File: src/rtl/std_fp_mult_arbiter.sv
// Round-robin arbiter sharing one pipelined fixed-point multiplier among NUM_REQ requesters.
// Define STD_FP_MULT_ARB_TIMEOUT_EN to add a mul_done watchdog that reports resp_err.
module std_fp_mult_arbiter #(
    parameter int WIDTH   = 32,
    parameter int NUM_REQ = 4,
    parameter int ID_W    = 2,
    parameter int TIMEOUT = 15
) (
    input  logic                     clk,
    input  logic                     reset,
    input  logic [NUM_REQ-1:0]       req_valid,
    input  logic [NUM_REQ*WIDTH-1:0] req_left,
    input  logic [NUM_REQ*WIDTH-1:0] req_right,
    output logic [NUM_REQ-1:0]       req_ready,
    output logic                     resp_valid,
    input  logic                     resp_ready,
    output logic [WIDTH-1:0]         resp_data,
    output logic [ID_W-1:0]          resp_id,
    output logic                     resp_err,
    output logic [WIDTH-1:0]         mul_left,
    output logic [WIDTH-1:0]         mul_right,
    output logic                     mul_go,
    input  logic                     mul_done,
    input  logic [WIDTH-1:0]         mul_out
);

    typedef enum logic [1:0] {IDLE, BUSY, RESP} state_t;

    state_t          state, state_n;
    logic [ID_W-1:0] ptr, id_q, gnt, ptr_n;
    logic [ID_W:0]   idx;
    logic            any, take, fin, tmo;

    if (ID_W != $clog2(NUM_REQ) || NUM_REQ < 2 || TIMEOUT < 1) begin : g_bad_cfg
        $error("std_fp_mult_arbiter: inconsistent parameters");
    end

    // first requester at or after ptr, wrapping
    always_comb begin
        any = 1'b0;
        gnt = '0;
        idx = '0;
        for (int i = 0; i < NUM_REQ; i++) begin
            idx = {1'b0, ptr} + (ID_W+1)'(i);
            if (idx >= (ID_W+1)'(NUM_REQ))
                idx = idx - (ID_W+1)'(NUM_REQ);
            if (!any && req_valid[idx[ID_W-1:0]]) begin
                any = 1'b1;
                gnt = idx[ID_W-1:0];
            end
        end
    end

    assign ptr_n = (gnt == ID_W'(NUM_REQ-1)) ? '0 : gnt + 1'b1;

    always_ff @(posedge clk or negedge reset) begin
        if (!reset) state <= IDLE;
        else        state <= state_n;
    end

    always_comb begin
        state_n    = state;
        req_ready  = '0;
        mul_go     = 1'b0;
        resp_valid = 1'b0;
        take       = 1'b0;
        fin        = 1'b0;
        unique case (state)
            IDLE: begin
                if (any) begin
                    req_ready[gnt] = 1'b1;
                    take           = 1'b1;
                    state_n        = BUSY;
                end
            end
            BUSY: begin
                mul_go = 1'b1;
                if (mul_done || tmo) begin
                    fin     = 1'b1;
                    state_n = RESP;
                end
            end
            RESP: begin
                resp_valid = 1'b1;
                if (resp_ready) state_n = IDLE;
            end
            default: state_n = IDLE;
        endcase
    end

    always_ff @(posedge clk or negedge reset) begin
        if (!reset) begin
            mul_left  <= '0;
            mul_right <= '0;
            id_q      <= '0;
            ptr       <= '0;
            resp_data <= '0;
            resp_id   <= '0;
        end else begin
            if (take) begin
                mul_left  <= req_left[gnt*WIDTH +: WIDTH];
                mul_right <= req_right[gnt*WIDTH +: WIDTH];
                id_q      <= gnt;
                ptr       <= ptr_n;
            end
            if (fin) begin
                resp_data <= tmo ? '0 : mul_out;
                resp_id   <= id_q;
            end
        end
    end

`ifdef STD_FP_MULT_ARB_TIMEOUT_EN
    localparam int TW = ($clog2(TIMEOUT+1) > 4) ? $clog2(TIMEOUT+1) : 4;

    logic [TW-1:0] tcnt;
    logic          err_q;

    always_ff @(posedge clk or negedge reset) begin
        if (!reset)              tcnt <= '0;
        else if (take)           tcnt <= '0;
        else if (state == BUSY)  tcnt <= tcnt + 1'b1;
    end

    // tcnt is 0 in the first BUSY cycle, so this fires at the end of cycle TIMEOUT
    assign tmo = (state == BUSY) && !mul_done && (tcnt == TW'(TIMEOUT-1));

    always_ff @(posedge clk or negedge reset) begin
        if (!reset)                        err_q <= 1'b0;
        else if (fin)                      err_q <= tmo;
        else if (resp_valid && resp_ready) err_q <= 1'b0;
    end

    assign resp_err = err_q;
`else
    assign tmo      = 1'b0;
    assign resp_err = 1'b0;
`endif

endmodule

File: config.mk
export PLATFORM = ihp-sg13g2
export DESIGN_NAME = std_fp_mult_arbiter
export DESIGN_NICKNAME = d
export VERILOG_FILES = /design/src/rtl/std_fp_mult_arbiter.sv
export SDC_FILE = /design/constraint.sdc
export NUM_CORES = 1
export LEC_CHECK = 0
export ABC_AREA = 0
export BUFFER_PORTS_ARGS = -buffer_cell sg13g2_buf_2
export CAP_MARGIN = 20
export CELL_PAD_IN_SITES_DETAIL_PLACEMENT = 0
export CELL_PAD_IN_SITES_GLOBAL_PLACEMENT = 1
export CORE_ASPECT_RATIO = 0.8
export CORE_UTILIZATION = 40
export CTS_BUF_LIST = sg13g2_buf_4
export CTS_CLUSTER_DIAMETER = 80
export DETAILED_ROUTE_END_ITERATION = 10
export PLACE_DENSITY = 0.95
export SLEW_MARGIN = 20
export SYNTH_ARGS = -nofsm -noshare
export SYNTH_HDL_FRONTEND = slang
export SYNTH_SLANG_ARGS = --single-unit
File: constraint.sdc
create_clock -name clk -period 3.95 [get_ports clk]
set_clock_uncertainty 0.1 [all_clocks]
set_input_delay 0.79 -clock clk [delete_from_list [all_inputs] [get_ports clk]]
set_output_delay 0.79 -clock clk [all_outputs]
set_load 0.01 [all_outputs]
# ---- Word level (Yosys, flattened, before mapping)
# Cells that the tools add are included.
dict set report word_totals {
  ff_bits 104
  inputBits 296
  out_inout_bits 105
  elab_cells 77
}
dict set report op_classes {
  addsub 8
  order_cmp 10
  n_eq_ne 6
  shifts 2
  muxes 35
  n_reduce_logical 9
}
# operator n
set op_table {}
lappend op_table {{variable part select 128 x 8 -> 32 bit} 2}
lappend op_table {{two-way mux 2 bit} 12}
lappend op_table {{< comparator 2 x 3 -> 1 bit (second input constant)} 5}
lappend op_table {{two-way mux 1 bit} 15}
lappend op_table {{greater-or-equal comparator 3 bit (second input constant)} 3}
lappend op_table {{binary-select mux 1 bit (select 2 bit)} 4}
lappend op_table {{two-way mux 4 bit} 2}
lappend op_table {{subtractor 2 x 1 -> 2 bit (second input constant)} 4}
lappend op_table {{adder 2 x 2 -> 3 bit (second input constant)} 2}
lappend op_table {{!= test 2 bit (second input constant)} 3}
lappend op_table {{case mux 2 bit (3 select lines)} 1}
lappend op_table {{== test 2 bit (second input constant)} 2}
lappend op_table {{logical AND 1 bit} 4}
lappend op_table {{adder 2 x 1 -> 3 bit (second input constant)} 1}
lappend op_table {{greater-or-equal comparator 2 x 3 -> 1 bit (second input constant)} 1}
lappend op_table {{logical NOT 1 bit} 3}
lappend op_table {{AND reduction 3 bit} 1}
lappend op_table {{adder 2 x 1 -> 2 bit (second input constant)} 1}
lappend op_table {{demux 1 bit (select 2 bit)} 1}
lappend op_table {{== test 2 x 1 -> 1 bit (second input constant)} 1}
lappend op_table {{greater-or-equal comparator 2 x 1 -> 1 bit (second input constant)} 1}
lappend op_table {{logical NOT 2 bit} 1}

# ---- Logic depth before layout (Yosys ltp)
# Gate-level depths: netlist of run 1.
dict set report depth {
  ltp_word 20
  mapped_depth 9
  ltp_nobuf 5
}

# ---- Least setup slack after synthesis of run 1
# OpenSTA, ideal clock, no wires.
dict set report synth_timing {
  path_type {input-to-output}
  startpoint {in req_valid[0]}
  endpoint {out req_ready[0]}
  arrival_ps 1502
  required_time_ps 3060
  slack_ps 1558
  stages 8
  path_buffers 4
  cell_sequence {buf_4 > and2_1 > buf_1 > nand3_1 > nand3b_1 > buf_2 > buf_4 > and2_1}
}
dict set report synth_between {
  elab_chain_len 18
  word_cells_on_any_way 29
  cone_classes {order compare (2); mux (20); reduce/logical (7)}
}
# element line_no
set synth_rtl {}
lappend synth_rtl {{start, declared} 11} ;# input logic [NUM_REQ-1:0] req_valid,
lappend synth_rtl {{binary-select mux 1 bit (select 2 bit)} 47} ;# if (!any && req_valid[idx[ID_W-1:0]]) begin
lappend synth_rtl {{two-way mux 1 bit (not written as such)} 47}
lappend synth_rtl {{two-way mux 1 bit} 47}
lappend synth_rtl {{logical NOT 1 bit} 47}
lappend synth_rtl {{logical AND 1 bit} 47}
lappend synth_rtl {{two-way mux 1 bit} 47}
lappend synth_rtl {{logical NOT 1 bit} 47}
lappend synth_rtl {{logical AND 1 bit} 47}
lappend synth_rtl {{(+2 left out)} n/a}
lappend synth_rtl {{logical AND 1 bit} 47}
lappend synth_rtl {{two-way mux 2 bit} 47}
lappend synth_rtl {{< comparator 2 x 3 -> 1 bit (not written as such) / greater-or-equal comparator 2 x 1 -> 1 bit (equally long branches)} 71} ;# req_ready[gnt] = 1'b1;
lappend synth_rtl {{logical AND 1 bit (not written as such)} 71}
lappend synth_rtl {{two-way mux 1 bit (not written as such)} 71}
lappend synth_rtl {{demux 1 bit (select 2 bit)} 71}
lappend synth_rtl {{two-way mux 4 bit (*)} 70} ;# if (any) begin
lappend synth_rtl {{two-way mux 4 bit (*)} 68} ;# unique case (state)
lappend synth_rtl {{end, declared} 14} ;# output logic [NUM_REQ-1:0] req_ready,
# Every way passes the cells marked *; elsewhere a longest branch is shown, timed or not. The select of a mux whose other input is x is not followed.

# ---- Worst setup path in the final report of run 1
dict set report layout_timing {
  startpoint {in req_valid[0]}
  endpoint {out req_ready[1]}
}
# Same word-level chain as after synthesis.

==> metrics.txt, run 1 <==
# TYPE chip_impl_metric gauge
chip_impl_metric{name="swShare",unit=""} 0.336
chip_impl_metric{name="max_freq",unit="MHz"} 355
chip_impl_metric{name="yosysSeqAreaShare",unit=""} 0.381
chip_impl_metric{name="timing_worst_slew_pin_value",unit="ps"} 653
chip_impl_metric{name="die-height",unit="um"} 198
chip_impl_metric{name="cp_data_required_time",unit="ps"} 3060
chip_impl_metric{name="taps",unit=""} 0
chip_impl_metric{name="gp_congestion",unit=""} 0.655
chip_impl_metric{name="yosys_warnings",unit=""} 1
chip_impl_metric{name="number_of_different_library_cells_in_the_post_synthesis_netlist",unit=""} 26
chip_impl_metric{name="post_synth_instance_area",unit="sq um"} 13400
chip_impl_metric{name="global_route_wire_length_before_repair",unit="um"} 63300
chip_impl_info{name="timing.setup.critical_path_class",value="in -> out"} 1
chip_impl_metric{name="slew-limit-headroom",unit=""} 0.740
chip_impl_metric{name="drt_pass1_iterations",unit=""} 4
chip_impl_metric{name="total_switching_power",unit="mW"} 1.74
chip_impl_metric{name="clock_path_buffers",unit=""} 2
chip_impl_metric{name="post-dp-hpwl",unit="um"} 36300
chip_impl_metric{name="pwr_density",unit="nW/um^2"} 298
chip_impl_metric{name="setup_slack_at_placement",unit="ps"} 1170
chip_impl_metric{name="hold_viol",unit=""} 0
chip_impl_metric{name="max_cap_violations",unit=""} 0
chip_impl_metric{name="drc",unit=""} 0
chip_impl_metric{name="final_antenna_net_count",unit=""} 0
chip_impl_metric{name="areaGrowthSynthToFinish",unit="%"} 29.9
chip_impl_metric{name="yosys.area.top_type_share",unit=""} 0.381
chip_impl_metric{name="floorplan.core_area",unit="sq um"} 32400
chip_impl_metric{name="fanout_violations",unit=""} 1
chip_impl_metric{name="finalPower",unit="mW"} 5.17
chip_impl_metric{name="drive_gt1_frac",unit=""} 0.307
chip_impl_metric{name="final.setup.worst_slack",unit="ps"} 1130
chip_impl_metric{name="clock_pin_slew_reported_for_the_worst_setup_and_hold_paths_after_clock_tree_synthesis",unit="ps"} 50
chip_impl_metric{name="floorplan.initialDensity",unit=""} 0.413
chip_impl_metric{name="num-fill-cells",unit=""} 1912
chip_impl_metric{name="gr-usage-all-layers",unit=""} 0.116
chip_impl_info{name="timing.critical_path.from_type",value="primary input"} 1
chip_impl_metric{name="synthCells",unit=""} 914
chip_impl_metric{name="cts-buffers-inserted",unit=""} 17
chip_impl_metric{name="floorplan.die.width",unit="um"} 239
chip_impl_metric{name="worstPathArrival",unit="ps"} 1930
chip_impl_metric{name="setup_viol",unit=""} 0
chip_impl_metric{name="htree_num_levels",unit=""} 4
chip_impl_metric{name="first_global_vias",unit=""} 8690
chip_impl_info{name="min_from",value="mul_right[1]"} 1
chip_impl_info{name="crit_path_start",value="req_valid[0]"} 1
chip_impl_metric{name="antenna_found_initial",unit=""} 0
chip_impl_metric{name="peak_ir_drop_on_the_vdd_network",unit="uV"} 7530
chip_impl_info{name="ctsRootBufferMaster",value="sg13g2_buf_4"} 1
chip_impl_metric{name="wl_per_cell",unit="um"} 31.2
chip_impl_metric{name="share_comb_of_total_power",unit=""} 0.474
chip_impl_metric{name="worstSkewPairLatency",unit="ps"} 310
chip_impl_metric{name="grt_max_degree",unit=""} 17
chip_impl_info{name="ys_top_cells_by_area",value="sg13g2_dfrbpq_1 (38%), sg13g2_mux2_1 (11%), sg13g2_a21oi_1 (8.7%)"} 1
chip_impl_metric{name="clockPowerShare",unit=""} 0.081
chip_impl_metric{name="cts.sink_count",unit=""} 104
chip_impl_metric{name="n_antenna_cell",unit=""} 0
chip_impl_metric{name="design_area",unit="sq um"} 17400
chip_impl_metric{name="syn-num-nets",unit=""} 1210
chip_impl_metric{name="final.setup.tns",unit="ps"} 0
chip_impl_metric{name="port_buffer_cells",unit=""} 399
chip_impl_info{name="hold_path_class",value="reg -> reg"} 1
chip_impl_info{name="run_status",value="finished with violations"} 1
chip_impl_metric{name="timing.critical_path.fanout_max",unit=""} 7
chip_impl_metric{name="ys_ff_latch",unit=""} 104
chip_impl_metric{name="top_level_ports",unit=""} 401
chip_impl_metric{name="cts_resized",unit=""} 0
chip_impl_metric{name="total_internal_power",unit="mW"} 3.43
chip_impl_metric{name="initial_drc_count",unit=""} 463
chip_impl_metric{name="post-cts-setup-buffer-count",unit=""} 0
chip_impl_metric{name="floorplan.die_area",unit="sq um"} 47500
chip_impl_info{name="setup_repair_after_global_routing_missed_its_margin",value="false"} 1
chip_impl_metric{name="post_layout_minimum_cycle_time",unit="ps"} 2820
chip_impl_metric{name="placement.cell_area",unit="sq um"} 17100
chip_impl_info{name="failing_checks",value="max-fanout violations"} 1
chip_impl_info{name="cts_tree",value="done"} 1
chip_impl_metric{name="seq_power_share",unit=""} 0.445
chip_impl_metric{name="p_leak",unit="nW"} 1030
chip_impl_metric{name="postCtsHoldBufs",unit=""} 0
chip_impl_metric{name="postSynthAreaPerCell",unit="sq um"} 14.6
chip_impl_metric{name="num_vias",unit=""} 8145
chip_impl_metric{name="finalWirelength",unit="um"} 42900
chip_impl_metric{name="via_density_per_instance",unit=""} 5.92
chip_impl_info{name="worst_setup_path_end_kind",value="output port"} 1
chip_impl_metric{name="final_nets",unit=""} 1665
chip_impl_info{name="netlist.top_cell.by_area",value="sg13g2_dfrbpq_1"} 1
chip_impl_metric{name="rows",unit=""} 42
chip_impl_metric{name="final-max-slew-violation-count",unit=""} 0
chip_impl_metric{name="layout_worst_path_cycle_share",unit=""} 0.714
chip_impl_info{name="regToRegStartpoint",value="ptr[1]"} 1
chip_impl_metric{name="grt_overflow_total",unit=""} 0
[per-layer routing]
metal	share of wire	GRT usage	routed length [um]
Metal3	0.51	0.210	21700
Metal5	0.00056	0.000218	24
Metal4	0.015	0	640
Metal2	0.48	0.259	20500
[area by class of cell]
cell class / count / area, sq um / share of cell area
Clock buffer: 17 / 247 / 0.0142
Clock inverter: 8 / 43.5 / 0.00251
Inverter: 52 / 287 / 0.0165
Multi-Input combinational cell: 659 / 7080 / 0.408
Sequential cell: 104 / 5090 / 0.294
Tie cell: 1 / 7.26 / 0.000418
Timing Repair Buffer: 534 / 4600 / 0.265
[path summary, 6_finish.rpt]
check | to | slack, ps | cells after the start
max | req_ready[1] | 1130 | 6
min | mul_right[1] | 200 | 2
max reg2reg | mul_left[15] | 1920 | 9
min reg2reg | mul_right[1] | 200 | 2
max in group asynchronous | resp_data[8] | 2300 | 4
min in group asynchronous | resp_data[22] | 620 | 1
[cells in the final DEF (no fill, tap or decap)]
cell type	n
sg13g2_nor4_2	1
sg13g2_buf_1	135
sg13g2_o21ai_1	52
sg13g2_a22oi_1	24
sg13g2_inv_1	58
sg13g2_nor2b_1	29
sg13g2_inv_2	2
sg13g2_buf_2	399
sg13g2_nand3_1	47
sg13g2_and2_1	4
sg13g2_tielo	1
sg13g2_nand2b_1	5
sg13g2_nor2_2	2
sg13g2_nor2_1	85
sg13g2_and3_1	1
sg13g2_a21o_1	41
sg13g2_a21oi_1	128
sg13g2_nand3b_1	65
sg13g2_a221oi_1	25
sg13g2_mux2_1	78
sg13g2_nand2_1	48
sg13g2_nor3_2	1
sg13g2_buf_4	17
sg13g2_nor4_1	23
sg13g2_dfrbpq_1	104
[flip-flops by register name (all words and copies together), names as in the netlist]
signal     cells
resp_data     32
mul_left      32
mul_right     32
state          2
ptr            2
resp_id        2
id_q           2
[Yosys cell counts]
library cell	n
sg13g2_nand3b_1	65
sg13g2_buf_1	61
sg13g2_a22oi_1	24
sg13g2_and3_1	1
sg13g2_buf_4	8
sg13g2_nand2b_1	5
sg13g2_o21ai_1	52
sg13g2_dfrbpq_1	104
sg13g2_buf_8	5
sg13g2_a21o_1	41
sg13g2_inv_1	50
sg13g2_a21oi_1	128
sg13g2_nor2_2	2
sg13g2_nor2b_1	29
sg13g2_nor4_1	23
sg13g2_tielo	1
sg13g2_inv_2	2
sg13g2_mux2_1	78
sg13g2_nand2_1	48
sg13g2_nor4_2	1
sg13g2_and2_1	4
sg13g2_nor3_2	1
sg13g2_buf_2	24
sg13g2_nand3_1	47
sg13g2_a221oi_1	25
sg13g2_nor2_1	85
[power groups by stage]
| stage | clock [mW] | sequential (mW) | combinational (mW) |
|---|---|---|---|
| CTS | 0.428 | 2.30 | 2.45 |
| floorplan | 0 | 2.39 | 1.46 |
| global route | 0.464 | 2.34 | 2.69 |
| detailed placement | 0 | 2.32 | 2.44 |
| finish | 0.417 | 2.30 | 2.45 |
| global placement | 0 | 2.30 | 2.40 |
[metrics by stage]
step	utilization	cells	hold slack, ps
2_1_floorplan	-	914	199
3_3_place_gp	0.527	1350	185
3_5_place_dp	0.527	1350	189
4_1_cts	0.536	1375	205
5_1_grt	0.536	1375	225
6_report	0.536	1375	204
[logic make-up after synthesis]
family | share of synthesized area
buf+inv | 0.0884
compound gates | 0.208
other cells | 0.000543
mux | 0.106
flops | 0.381
simple gates | 0.216
[worst max-delay path, stage by stage]
cell and delay, ps:
sg13g2_buf_2 100, sg13g2_inv_1 90, sg13g2_nand2_1 80, sg13g2_a221oi_1 560, sg13g2_and2_1 210, sg13g2_buf_2 100
Note: power is estimated with default switching activity, not from simulation.
==> inputs of run 2 (changes only) <==
--- a/config.mk
+++ b/config.mk
@@ -11,11 +11,11 @@
 export CELL_PAD_IN_SITES_DETAIL_PLACEMENT = 0
 export CELL_PAD_IN_SITES_GLOBAL_PLACEMENT = 1
 export CORE_ASPECT_RATIO = 0.8
-export CORE_UTILIZATION = 40
+export CORE_UTILIZATION = 33
 export CTS_BUF_LIST = sg13g2_buf_4
 export CTS_CLUSTER_DIAMETER = 80
 export DETAILED_ROUTE_END_ITERATION = 10
-export PLACE_DENSITY = 0.95
+export PLACE_DENSITY = 0.85
 export SLEW_MARGIN = 20
 export SYNTH_ARGS = -nofsm -noshare
 export SYNTH_HDL_FRONTEND = slang
==> constraint.sdc (replaced) <==
create_clock -name clk -period 2.5 [get_ports clk]
set_clock_uncertainty 0.1 [all_clocks]
set_input_delay 0.5 -clock clk [delete_from_list [all_inputs] [get_ports clk]]
set_output_delay 0.5 -clock clk [all_outputs]
set_load 0.01 [all_outputs]
==> run 2 against run 1 <==
The flow still finishes with violations (max-fanout violations). Die area up 18%. Clock power grew 65%. Via count rose by 1.6%. First-iteration DRC count decreased by 12%. Critical path depth did not move. Cell area increased by 1.1%. Non-clock buffer count increased by 13. Worst setup slack worse by 670 ps. Register-to-register slack worse by 1300 ps. Clock-buffer cell count did not move. Critical endpoint is now req_ready[0]. Highest routed layer is now Metal4.
==> metrics.txt, run 2 (synthesis results as in run 1) <==
# TYPE chip_impl_metric gauge
chip_impl_metric{name="final-max-slew-violation-count",unit=""} 0
chip_impl_metric{name="p_leak",unit="nW"} 1480
chip_impl_metric{name="die-height",unit="um"} 215
chip_impl_metric{name="worstPathArrival",unit="ps"} 1450
chip_impl_info{name="critPathTopFamily",value="simple AND/OR/NAND/NOR gates"} 1
chip_impl_metric{name="detailroute.wirelength.metal4",unit="um"} 990
chip_impl_info{name="critical_path.slowest_cell",value="sg13g2_nand3b_1"} 1
chip_impl_metric{name="final.setup.tns",unit="ps"} 0
chip_impl_metric{name="htree_num_levels",unit=""} 4
chip_impl_metric{name="antenna_found_initial",unit=""} 0
chip_impl_metric{name="drive_gt1_frac",unit=""} 0.315
chip_impl_metric{name="drc",unit=""} 0
chip_impl_info{name="cts_tree",value="done"} 1
chip_impl_metric{name="rows",unit=""} 47
chip_impl_info{name="failing_checks",value="max-fanout violations"} 1
chip_impl_metric{name="timing.critical_path.fanout_max",unit=""} 6
chip_impl_metric{name="floorplan.initialDensity",unit=""} 0.335
chip_impl_metric{name="rrSetupSlack",unit="ps"} 670
chip_impl_metric{name="gr-usage-all-layers",unit=""} 0.103
chip_impl_metric{name="clock_pin_slew_reported_for_the_worst_setup_and_hold_paths_after_clock_tree_synthesis",unit="ps"} 60
chip_impl_metric{name="finalWirelength",unit="um"} 45300
chip_impl_metric{name="slew-limit-headroom",unit=""} 0.863
chip_impl_metric{name="first_global_vias",unit=""} 8938
chip_impl_metric{name="cts-buffers-inserted",unit=""} 17
chip_impl_metric{name="floorplan.core_area",unit="sq um"} 39900
chip_impl_metric{name="postCtsHoldBufs",unit=""} 0
chip_impl_metric{name="max_freq",unit="MHz"} 489
chip_impl_metric{name="floorplan.die_area",unit="sq um"} 55900
chip_impl_metric{name="max_cap_violations",unit=""} 0
chip_impl_info{name="worst_setup_path_end_kind",value="output port"} 1
chip_impl_metric{name="areaGrowthSynthToFinish",unit="%"} 31.4
chip_impl_metric{name="final_cell_count_no_fill",unit=""} 1388
chip_impl_metric{name="post-cts-setup-buffer-count",unit=""} 0
chip_impl_info{name="layout_commonest_cell",value="sg13g2_buf_2"} 1
chip_impl_metric{name="layout_worst_path_cycle_share",unit=""} 0.818
chip_impl_metric{name="drt_pass1_iterations",unit=""} 4
chip_impl_metric{name="pwr_density",unit="nW/um^2"} 475
chip_impl_metric{name="n_antenna_cell",unit=""} 0
chip_impl_metric{name="hold_viol",unit=""} 0
chip_impl_metric{name="metal3WireLength",unit="um"} 22900
chip_impl_metric{name="cp_data_required_time",unit="ps"} 1900
chip_impl_info{name="final_cell_mix",value="sg13g2_buf_2 (407), sg13g2_buf_1 (133), sg13g2_a21oi_1 (128)"} 1
chip_impl_metric{name="setup_viol",unit=""} 0
chip_impl_metric{name="clock_path_buffers",unit=""} 2
chip_impl_metric{name="fanout_violations",unit=""} 1
chip_impl_metric{name="wl_metal2",unit="um"} 21400
chip_impl_metric{name="finalPower",unit="mW"} 8.33
chip_impl_info{name="hold_path_class",value="reg -> reg"} 1
chip_impl_metric{name="global_route_wire_length_before_repair",unit="um"} 65500
chip_impl_metric{name="cp.buffers_inverters",unit=""} 2
chip_impl_metric{name="placedCellCount",unit=""} 1363
chip_impl_metric{name="cts.sink_count",unit=""} 104
chip_impl_metric{name="final_nets",unit=""} 1678
chip_impl_metric{name="port_buffer_cells",unit=""} 399
chip_impl_metric{name="post_layout_minimum_cycle_time",unit="ps"} 2050
chip_impl_info{name="run_status",value="finished with violations"} 1
chip_impl_metric{name="worstSkewPairLatency",unit="ps"} 310
chip_impl_metric{name="cts_resized",unit=""} 0
chip_impl_info{name="setup_repair_after_global_routing_missed_its_margin",value="false"} 1
chip_impl_metric{name="critical-path-max-stage-delay",unit="ps"} 280
chip_impl_metric{name="taps",unit=""} 0
chip_impl_metric{name="peak_ir_drop_on_the_vdd_network",unit="uV"} 7850
chip_impl_info{name="ctsRootBufferMaster",value="sg13g2_buf_4"} 1
chip_impl_metric{name="grt_max_degree",unit=""} 17
chip_impl_info{name="biggestRegsByFlops",value="mul_left x32, mul_right x32, resp_data x32"} 1
chip_impl_metric{name="post-dp-hpwl",unit="um"} 38000
chip_impl_metric{name="final_antenna_net_count",unit=""} 0
chip_impl_metric{name="wl_per_cell",unit="um"} 32.6
chip_impl_info{name="timing.critical_path.from_type",value="register"} 1
chip_impl_info{name="crit_chain",value="buf_1 -> nand2b_1 -> nor2_2 -> nand3b_1 -> and2_1 -> buf_2"} 1
chip_impl_info{name="timing.setup.critical_path_class",value="reg -> out"} 1
chip_impl_metric{name="gp_congestion",unit=""} 0.631
chip_impl_metric{name="timing_worst_slew_pin_value",unit="ps"} 342
chip_impl_metric{name="floorplan.die.width",unit="um"} 260
chip_impl_metric{name="num_vias",unit=""} 8277
chip_impl_metric{name="via_density_per_instance",unit=""} 5.96
chip_impl_metric{name="grt_overflow_total",unit=""} 0
chip_impl_metric{name="top_level_ports",unit=""} 401
chip_impl_metric{name="final_core_utilization",unit=""} 0.440
chip_impl_metric{name="initial_drc_count",unit=""} 409
## run 2: cell count changes in the layout (fill, tap and decap cells not counted)
cell and change:
sg13g2_buf_1 -2, sg13g2_buf_4 +3, sg13g2_buf_8 +4, sg13g2_buf_2 +8
## run 2: worst min-delay path, delay by kind of cell (launching register included)
| kind | cells | cell delay, ps |
|---|---|---|
| AOI/OAI and AO/OA | 1 | 50 |
| buffers and inverters | 1 | 30 |
| DFF | 1 | 190 |
## run 2: worst paths after layout
check,start,to,cells past startpoint
hold reg to reg,mul_left[20],mul_left[20],2
max in group asynchronous,reset,resp_data[22],4
min in group asynchronous,reset,mul_right[14],1
hold / removal,mul_left[20],mul_left[20],2
setup / recovery,ptr[0],req_ready[0],6
setup reg to reg,ptr[1],mul_left[22],9
## run 2: where the power goes
| part | switching [mW] | total, mW | internal [mW] |
|---|---|---|---|
| sequential | 0.266 | 3.64 | 3.37 |
| clock | 0.429 | 0.690 | 0.260 |
| combinational | 2.13 | 4.01 | 1.88 |
| total | 2.83 | 8.33 | 5.51 |
## run 2: area by class of cell
class | instances | area [sq um]
Fill cell | 2541 | 22400
Multi-Input combinational cell | 659 | 7080
Sequential cell | 104 | 5090
Timing Repair Buffer | 547 | 4800
Inverter | 52 | 287
Clock buffer | 17 | 247
Clock inverter | 8 | 43.5
Tie cell | 1 | 7.26
## run 2: per-stage QoR
step           area [sq um]  hold WS [ps]  setup WS (ps)
2_1_floorplan         13400           199            688
3_3_place_gp          17300           187            423
3_5_place_dp          17300           189            445
4_1_cts               17600           208            444
5_1_grt               17600           220            321
6_report              17600           206            455
## run 2: layer usage
| layer | global-route usage | part of all wire | vias to the layer above |
|---|---|---|---|
| Metal5 | 0 | 0 | - |
| Metal4 | 0.00111 | 0.022 | 0 |
| Metal3 | 0.188 | 0.51 | 138 |
| Metal2 | 0.227 | 0.47 | 3894 |
| Metal1 | - | - | 4245 |
==> inputs of run 3 (changes only) <==
--- a/config.mk
+++ b/config.mk
@@ -11,11 +11,11 @@
 export CELL_PAD_IN_SITES_DETAIL_PLACEMENT = 0
 export CELL_PAD_IN_SITES_GLOBAL_PLACEMENT = 1
 export CORE_ASPECT_RATIO = 0.8
-export CORE_UTILIZATION = 33
+export CORE_UTILIZATION = 37
 export CTS_BUF_LIST = sg13g2_buf_4
 export CTS_CLUSTER_DIAMETER = 80
 export DETAILED_ROUTE_END_ITERATION = 10
-export PLACE_DENSITY = 0.85
+export PLACE_DENSITY = 0.9
 export SLEW_MARGIN = 20
 export SYNTH_ARGS = -nofsm -noshare
 export SYNTH_HDL_FRONTEND = slang
==> constraint.sdc (replaced) <==
create_clock -name clk -period 2.1 [get_ports clk]
set_clock_uncertainty 0.1 [all_clocks]
set_input_delay 0.42 -clock clk [delete_from_list [all_inputs] [get_ports clk]]
set_output_delay 0.42 -clock clk [all_outputs]
set_load 0.01 [all_outputs]
==> run 3 against run 2 <==
The flow still finishes with violations (max-fanout violations). Clock power increased by 15%. Sequential power up 20%. Non-clock buffer count up 4. Power is 18% higher. Flip-flop and latch count is the same. Critical path type unchanged. Highest routed layer is now Metal5.
==> metrics.txt, run 3 (synthesis results as in run 1) <==
# TYPE chip_impl_metric gauge
chip_impl_metric{name="first_global_vias",unit=""} 8798
chip_impl_metric{name="final.setup.tns",unit="ps"} 0
chip_impl_metric{name="floorplan.die_area",unit="sq um"} 50700
chip_impl_metric{name="drive_gt1_frac",unit=""} 0.318
chip_impl_metric{name="worstPathArrival",unit="ps"} 1460
chip_impl_metric{name="initial_drc_count",unit=""} 396
chip_impl_metric{name="drt_pass1_iterations",unit=""} 5
chip_impl_metric{name="wl_per_cell",unit="um"} 30.8
chip_impl_metric{name="metal3WireLength",unit="um"} 22200
chip_impl_metric{name="areaGrowthSynthToFinish",unit="%"} 31.7
chip_impl_metric{name="num_vias",unit=""} 8164
chip_impl_metric{name="cts_resized",unit=""} 0
chip_impl_metric{name="rows",unit=""} 44
chip_impl_metric{name="cp.buffers_inverters",unit=""} 5
chip_impl_info{name="timing.setup.critical_path_class",value="reg -> out"} 1
chip_impl_metric{name="setup_viol",unit=""} 0
chip_impl_metric{name="final-max-slew-violation-count",unit=""} 0
chip_impl_metric{name="clock_pin_slew_reported_for_the_worst_setup_and_hold_paths_after_clock_tree_synthesis",unit="ps"} 60
chip_impl_metric{name="floorplan.die.width",unit="um"} 247
chip_impl_metric{name="via_density_per_instance",unit=""} 5.86
chip_impl_metric{name="worstSkewPairLatency",unit="ps"} 300
chip_impl_info{name="setup_repair_after_global_routing_missed_its_margin",value="false"} 1
chip_impl_metric{name="timing_worst_slew_pin_value",unit="ps"} 392
chip_impl_info{name="crit_chain",value="buf_1 -> inv_2 -> buf_1 -> o21ai_1 -> buf_2 -> and3_1 -> buf_2"} 1
chip_impl_metric{name="taps",unit=""} 0
chip_impl_metric{name="n_antenna_cell",unit=""} 0
chip_impl_metric{name="pwr_density",unit="nW/um^2"} 561
chip_impl_metric{name="clock_path_buffers",unit=""} 2
chip_impl_metric{name="htree_num_levels",unit=""} 4
chip_impl_metric{name="peak_ir_drop_on_the_vdd_network",unit="uV"} 14700
chip_impl_info{name="failing_checks",value="max-fanout violations"} 1
chip_impl_metric{name="fanout_violations",unit=""} 1
chip_impl_metric{name="max_freq",unit="MHz"} 506
chip_impl_metric{name="detailroute.wirelength.metal4",unit="um"} 786
chip_impl_metric{name="die-height",unit="um"} 205
chip_impl_metric{name="antenna_found_initial",unit=""} 0
chip_impl_info{name="ctsRootBufferMaster",value="sg13g2_buf_4"} 1
chip_impl_info{name="biggestRegsByFlops",value="mul_left x32, mul_right x32, resp_data x32"} 1
chip_impl_metric{name="gr-usage-all-layers",unit=""} 0.108
chip_impl_metric{name="port_buffer_cells",unit=""} 399
chip_impl_info{name="final_cell_mix",value="sg13g2_buf_2 (413), sg13g2_buf_1 (131), sg13g2_a21oi_1 (128)"} 1
chip_impl_metric{name="final_core_utilization",unit=""} 0.499
chip_impl_info{name="hold_path_class",value="reg -> reg"} 1
chip_impl_metric{name="finalWirelength",unit="um"} 42900
chip_impl_metric{name="post-dp-hpwl",unit="um"} 36600
chip_impl_metric{name="max_cap_violations",unit=""} 0
chip_impl_info{name="layout_commonest_cell",value="sg13g2_buf_2"} 1
chip_impl_info{name="critical_path.slowest_cell",value="sg13g2_dfrbpq_1"} 1
chip_impl_metric{name="cts-buffers-inserted",unit=""} 17
chip_impl_metric{name="top_level_ports",unit=""} 401
chip_impl_metric{name="layout_worst_path_cycle_share",unit=""} 0.941
chip_impl_metric{name="critical-path-max-stage-delay",unit="ps"} 240
chip_impl_metric{name="cp_data_required_time",unit="ps"} 1580
chip_impl_metric{name="floorplan.core_area",unit="sq um"} 35300
chip_impl_info{name="timing.critical_path.from_type",value="register"} 1
chip_impl_metric{name="setup_slack_at_placement",unit="ps"} 157
chip_impl_metric{name="final_antenna_net_count",unit=""} 0
chip_impl_metric{name="num-fill-cells",unit=""} 2168
chip_impl_metric{name="grt_overflow_total",unit=""} 0
chip_impl_metric{name="final_nets",unit=""} 1682
chip_impl_metric{name="gp_congestion",unit=""} 0.620
chip_impl_metric{name="global_route_wire_length_before_repair",unit="um"} 62700
chip_impl_metric{name="timing.critical_path.fanout_max",unit=""} 8
chip_impl_metric{name="final.setup.worst_slack",unit="ps"} 123
chip_impl_metric{name="slew-limit-headroom",unit=""} 0.843
chip_impl_info{name="worst_setup_path_end_kind",value="output port"} 1
chip_impl_metric{name="post_layout_minimum_cycle_time",unit="ps"} 1980
chip_impl_metric{name="drc",unit=""} 0
chip_impl_metric{name="post-cts-setup-buffer-count",unit=""} 0
chip_impl_metric{name="p_leak",unit="nW"} 1190
chip_impl_metric{name="postCtsHoldBufs",unit=""} 0
chip_impl_info{name="cts_tree",value="done"} 1
chip_impl_metric{name="floorplan.initialDensity",unit=""} 0.379
chip_impl_metric{name="cts.sink_count",unit=""} 104
chip_impl_metric{name="grt_max_degree",unit=""} 17
chip_impl_info{name="run_status",value="finished with violations"} 1
chip_impl_metric{name="hold_viol",unit=""} 0
chip_impl_info{name="critPathTopFamily",value="buffers and inverters"} 1
chip_impl_metric{name="wl_metal2",unit="um"} 19800
[run 3: changes by cell type in the layout (fill, tap and decap cells not counted), sizes merged]
cell  change
buf       +4
[run 3: path summary, 6_finish.rpt]
path | slack (ps) | startpoint | depth (start not counted) | to
setup reg to reg | 340 | ptr[1] | 9 | mul_right[31]
hold / removal | 210 | mul_left[14] | 2 | mul_left[14]
min in group asynchronous | 270 | reset | 1 | resp_data[19]
setup / recovery | 120 | ptr[1] | 7 | req_ready[3]
hold reg to reg | 210 | mul_left[14] | 2 | mul_left[14]
max in group asynchronous | 1100 | reset | 3 | mul_right[0]
[run 3: metrics by stage]
step / std cells / instance area (sq um) / hold WS (ps) / total power [mW]
2_1_floorplan: 914 / 13400 / 199 / 7.25
3_3_place_gp: 1367 / 17300 / 187 / 8.98
3_5_place_dp: 1367 / 17300 / 190 / 9.09
4_1_cts: 1392 / 17600 / 184 / 9.89
5_1_grt: 1392 / 17600 / 157 / 10.5
6_report: 1392 / 17600 / 206 / 9.87
[run 3: final cells by class]
type                       instances  area, sq um  area share
multi-input combinational        659         7080       0.402
sequential                       104         5090       0.290
timing repair buffer             551         4840       0.275
inverter                          52          287      0.0163
clock buffer                      17          247      0.0140
clock inverter                     8         43.5     0.00248
tie                                1         7.26    0.000413
[run 3: power by group]
| part | internal, mW | switching, mW | total [mW] |
|---|---|---|---|
| combinational | 2.24 | 2.49 | 4.73 |
| sequential | 4.02 | 0.332 | 4.35 |
| clock | 0.309 | 0.483 | 0.793 |
[run 3: worst min-delay path, delay by kind of cell, from the launching register on]
family,cells,cell delay (ps)
flip-flops,1,180
buffers and inverters,1,40
AO/OA/AOI/OAI,1,50
[run 3: layer usage]
layer,GRT usage,up-vias,share of wire
Metal5,0.000614,-,0.0015
Metal2,0.232,3788,0.46
Metal1,-,4248,-
Metal3,0.201,126,0.52
Metal4,0,2,0.018
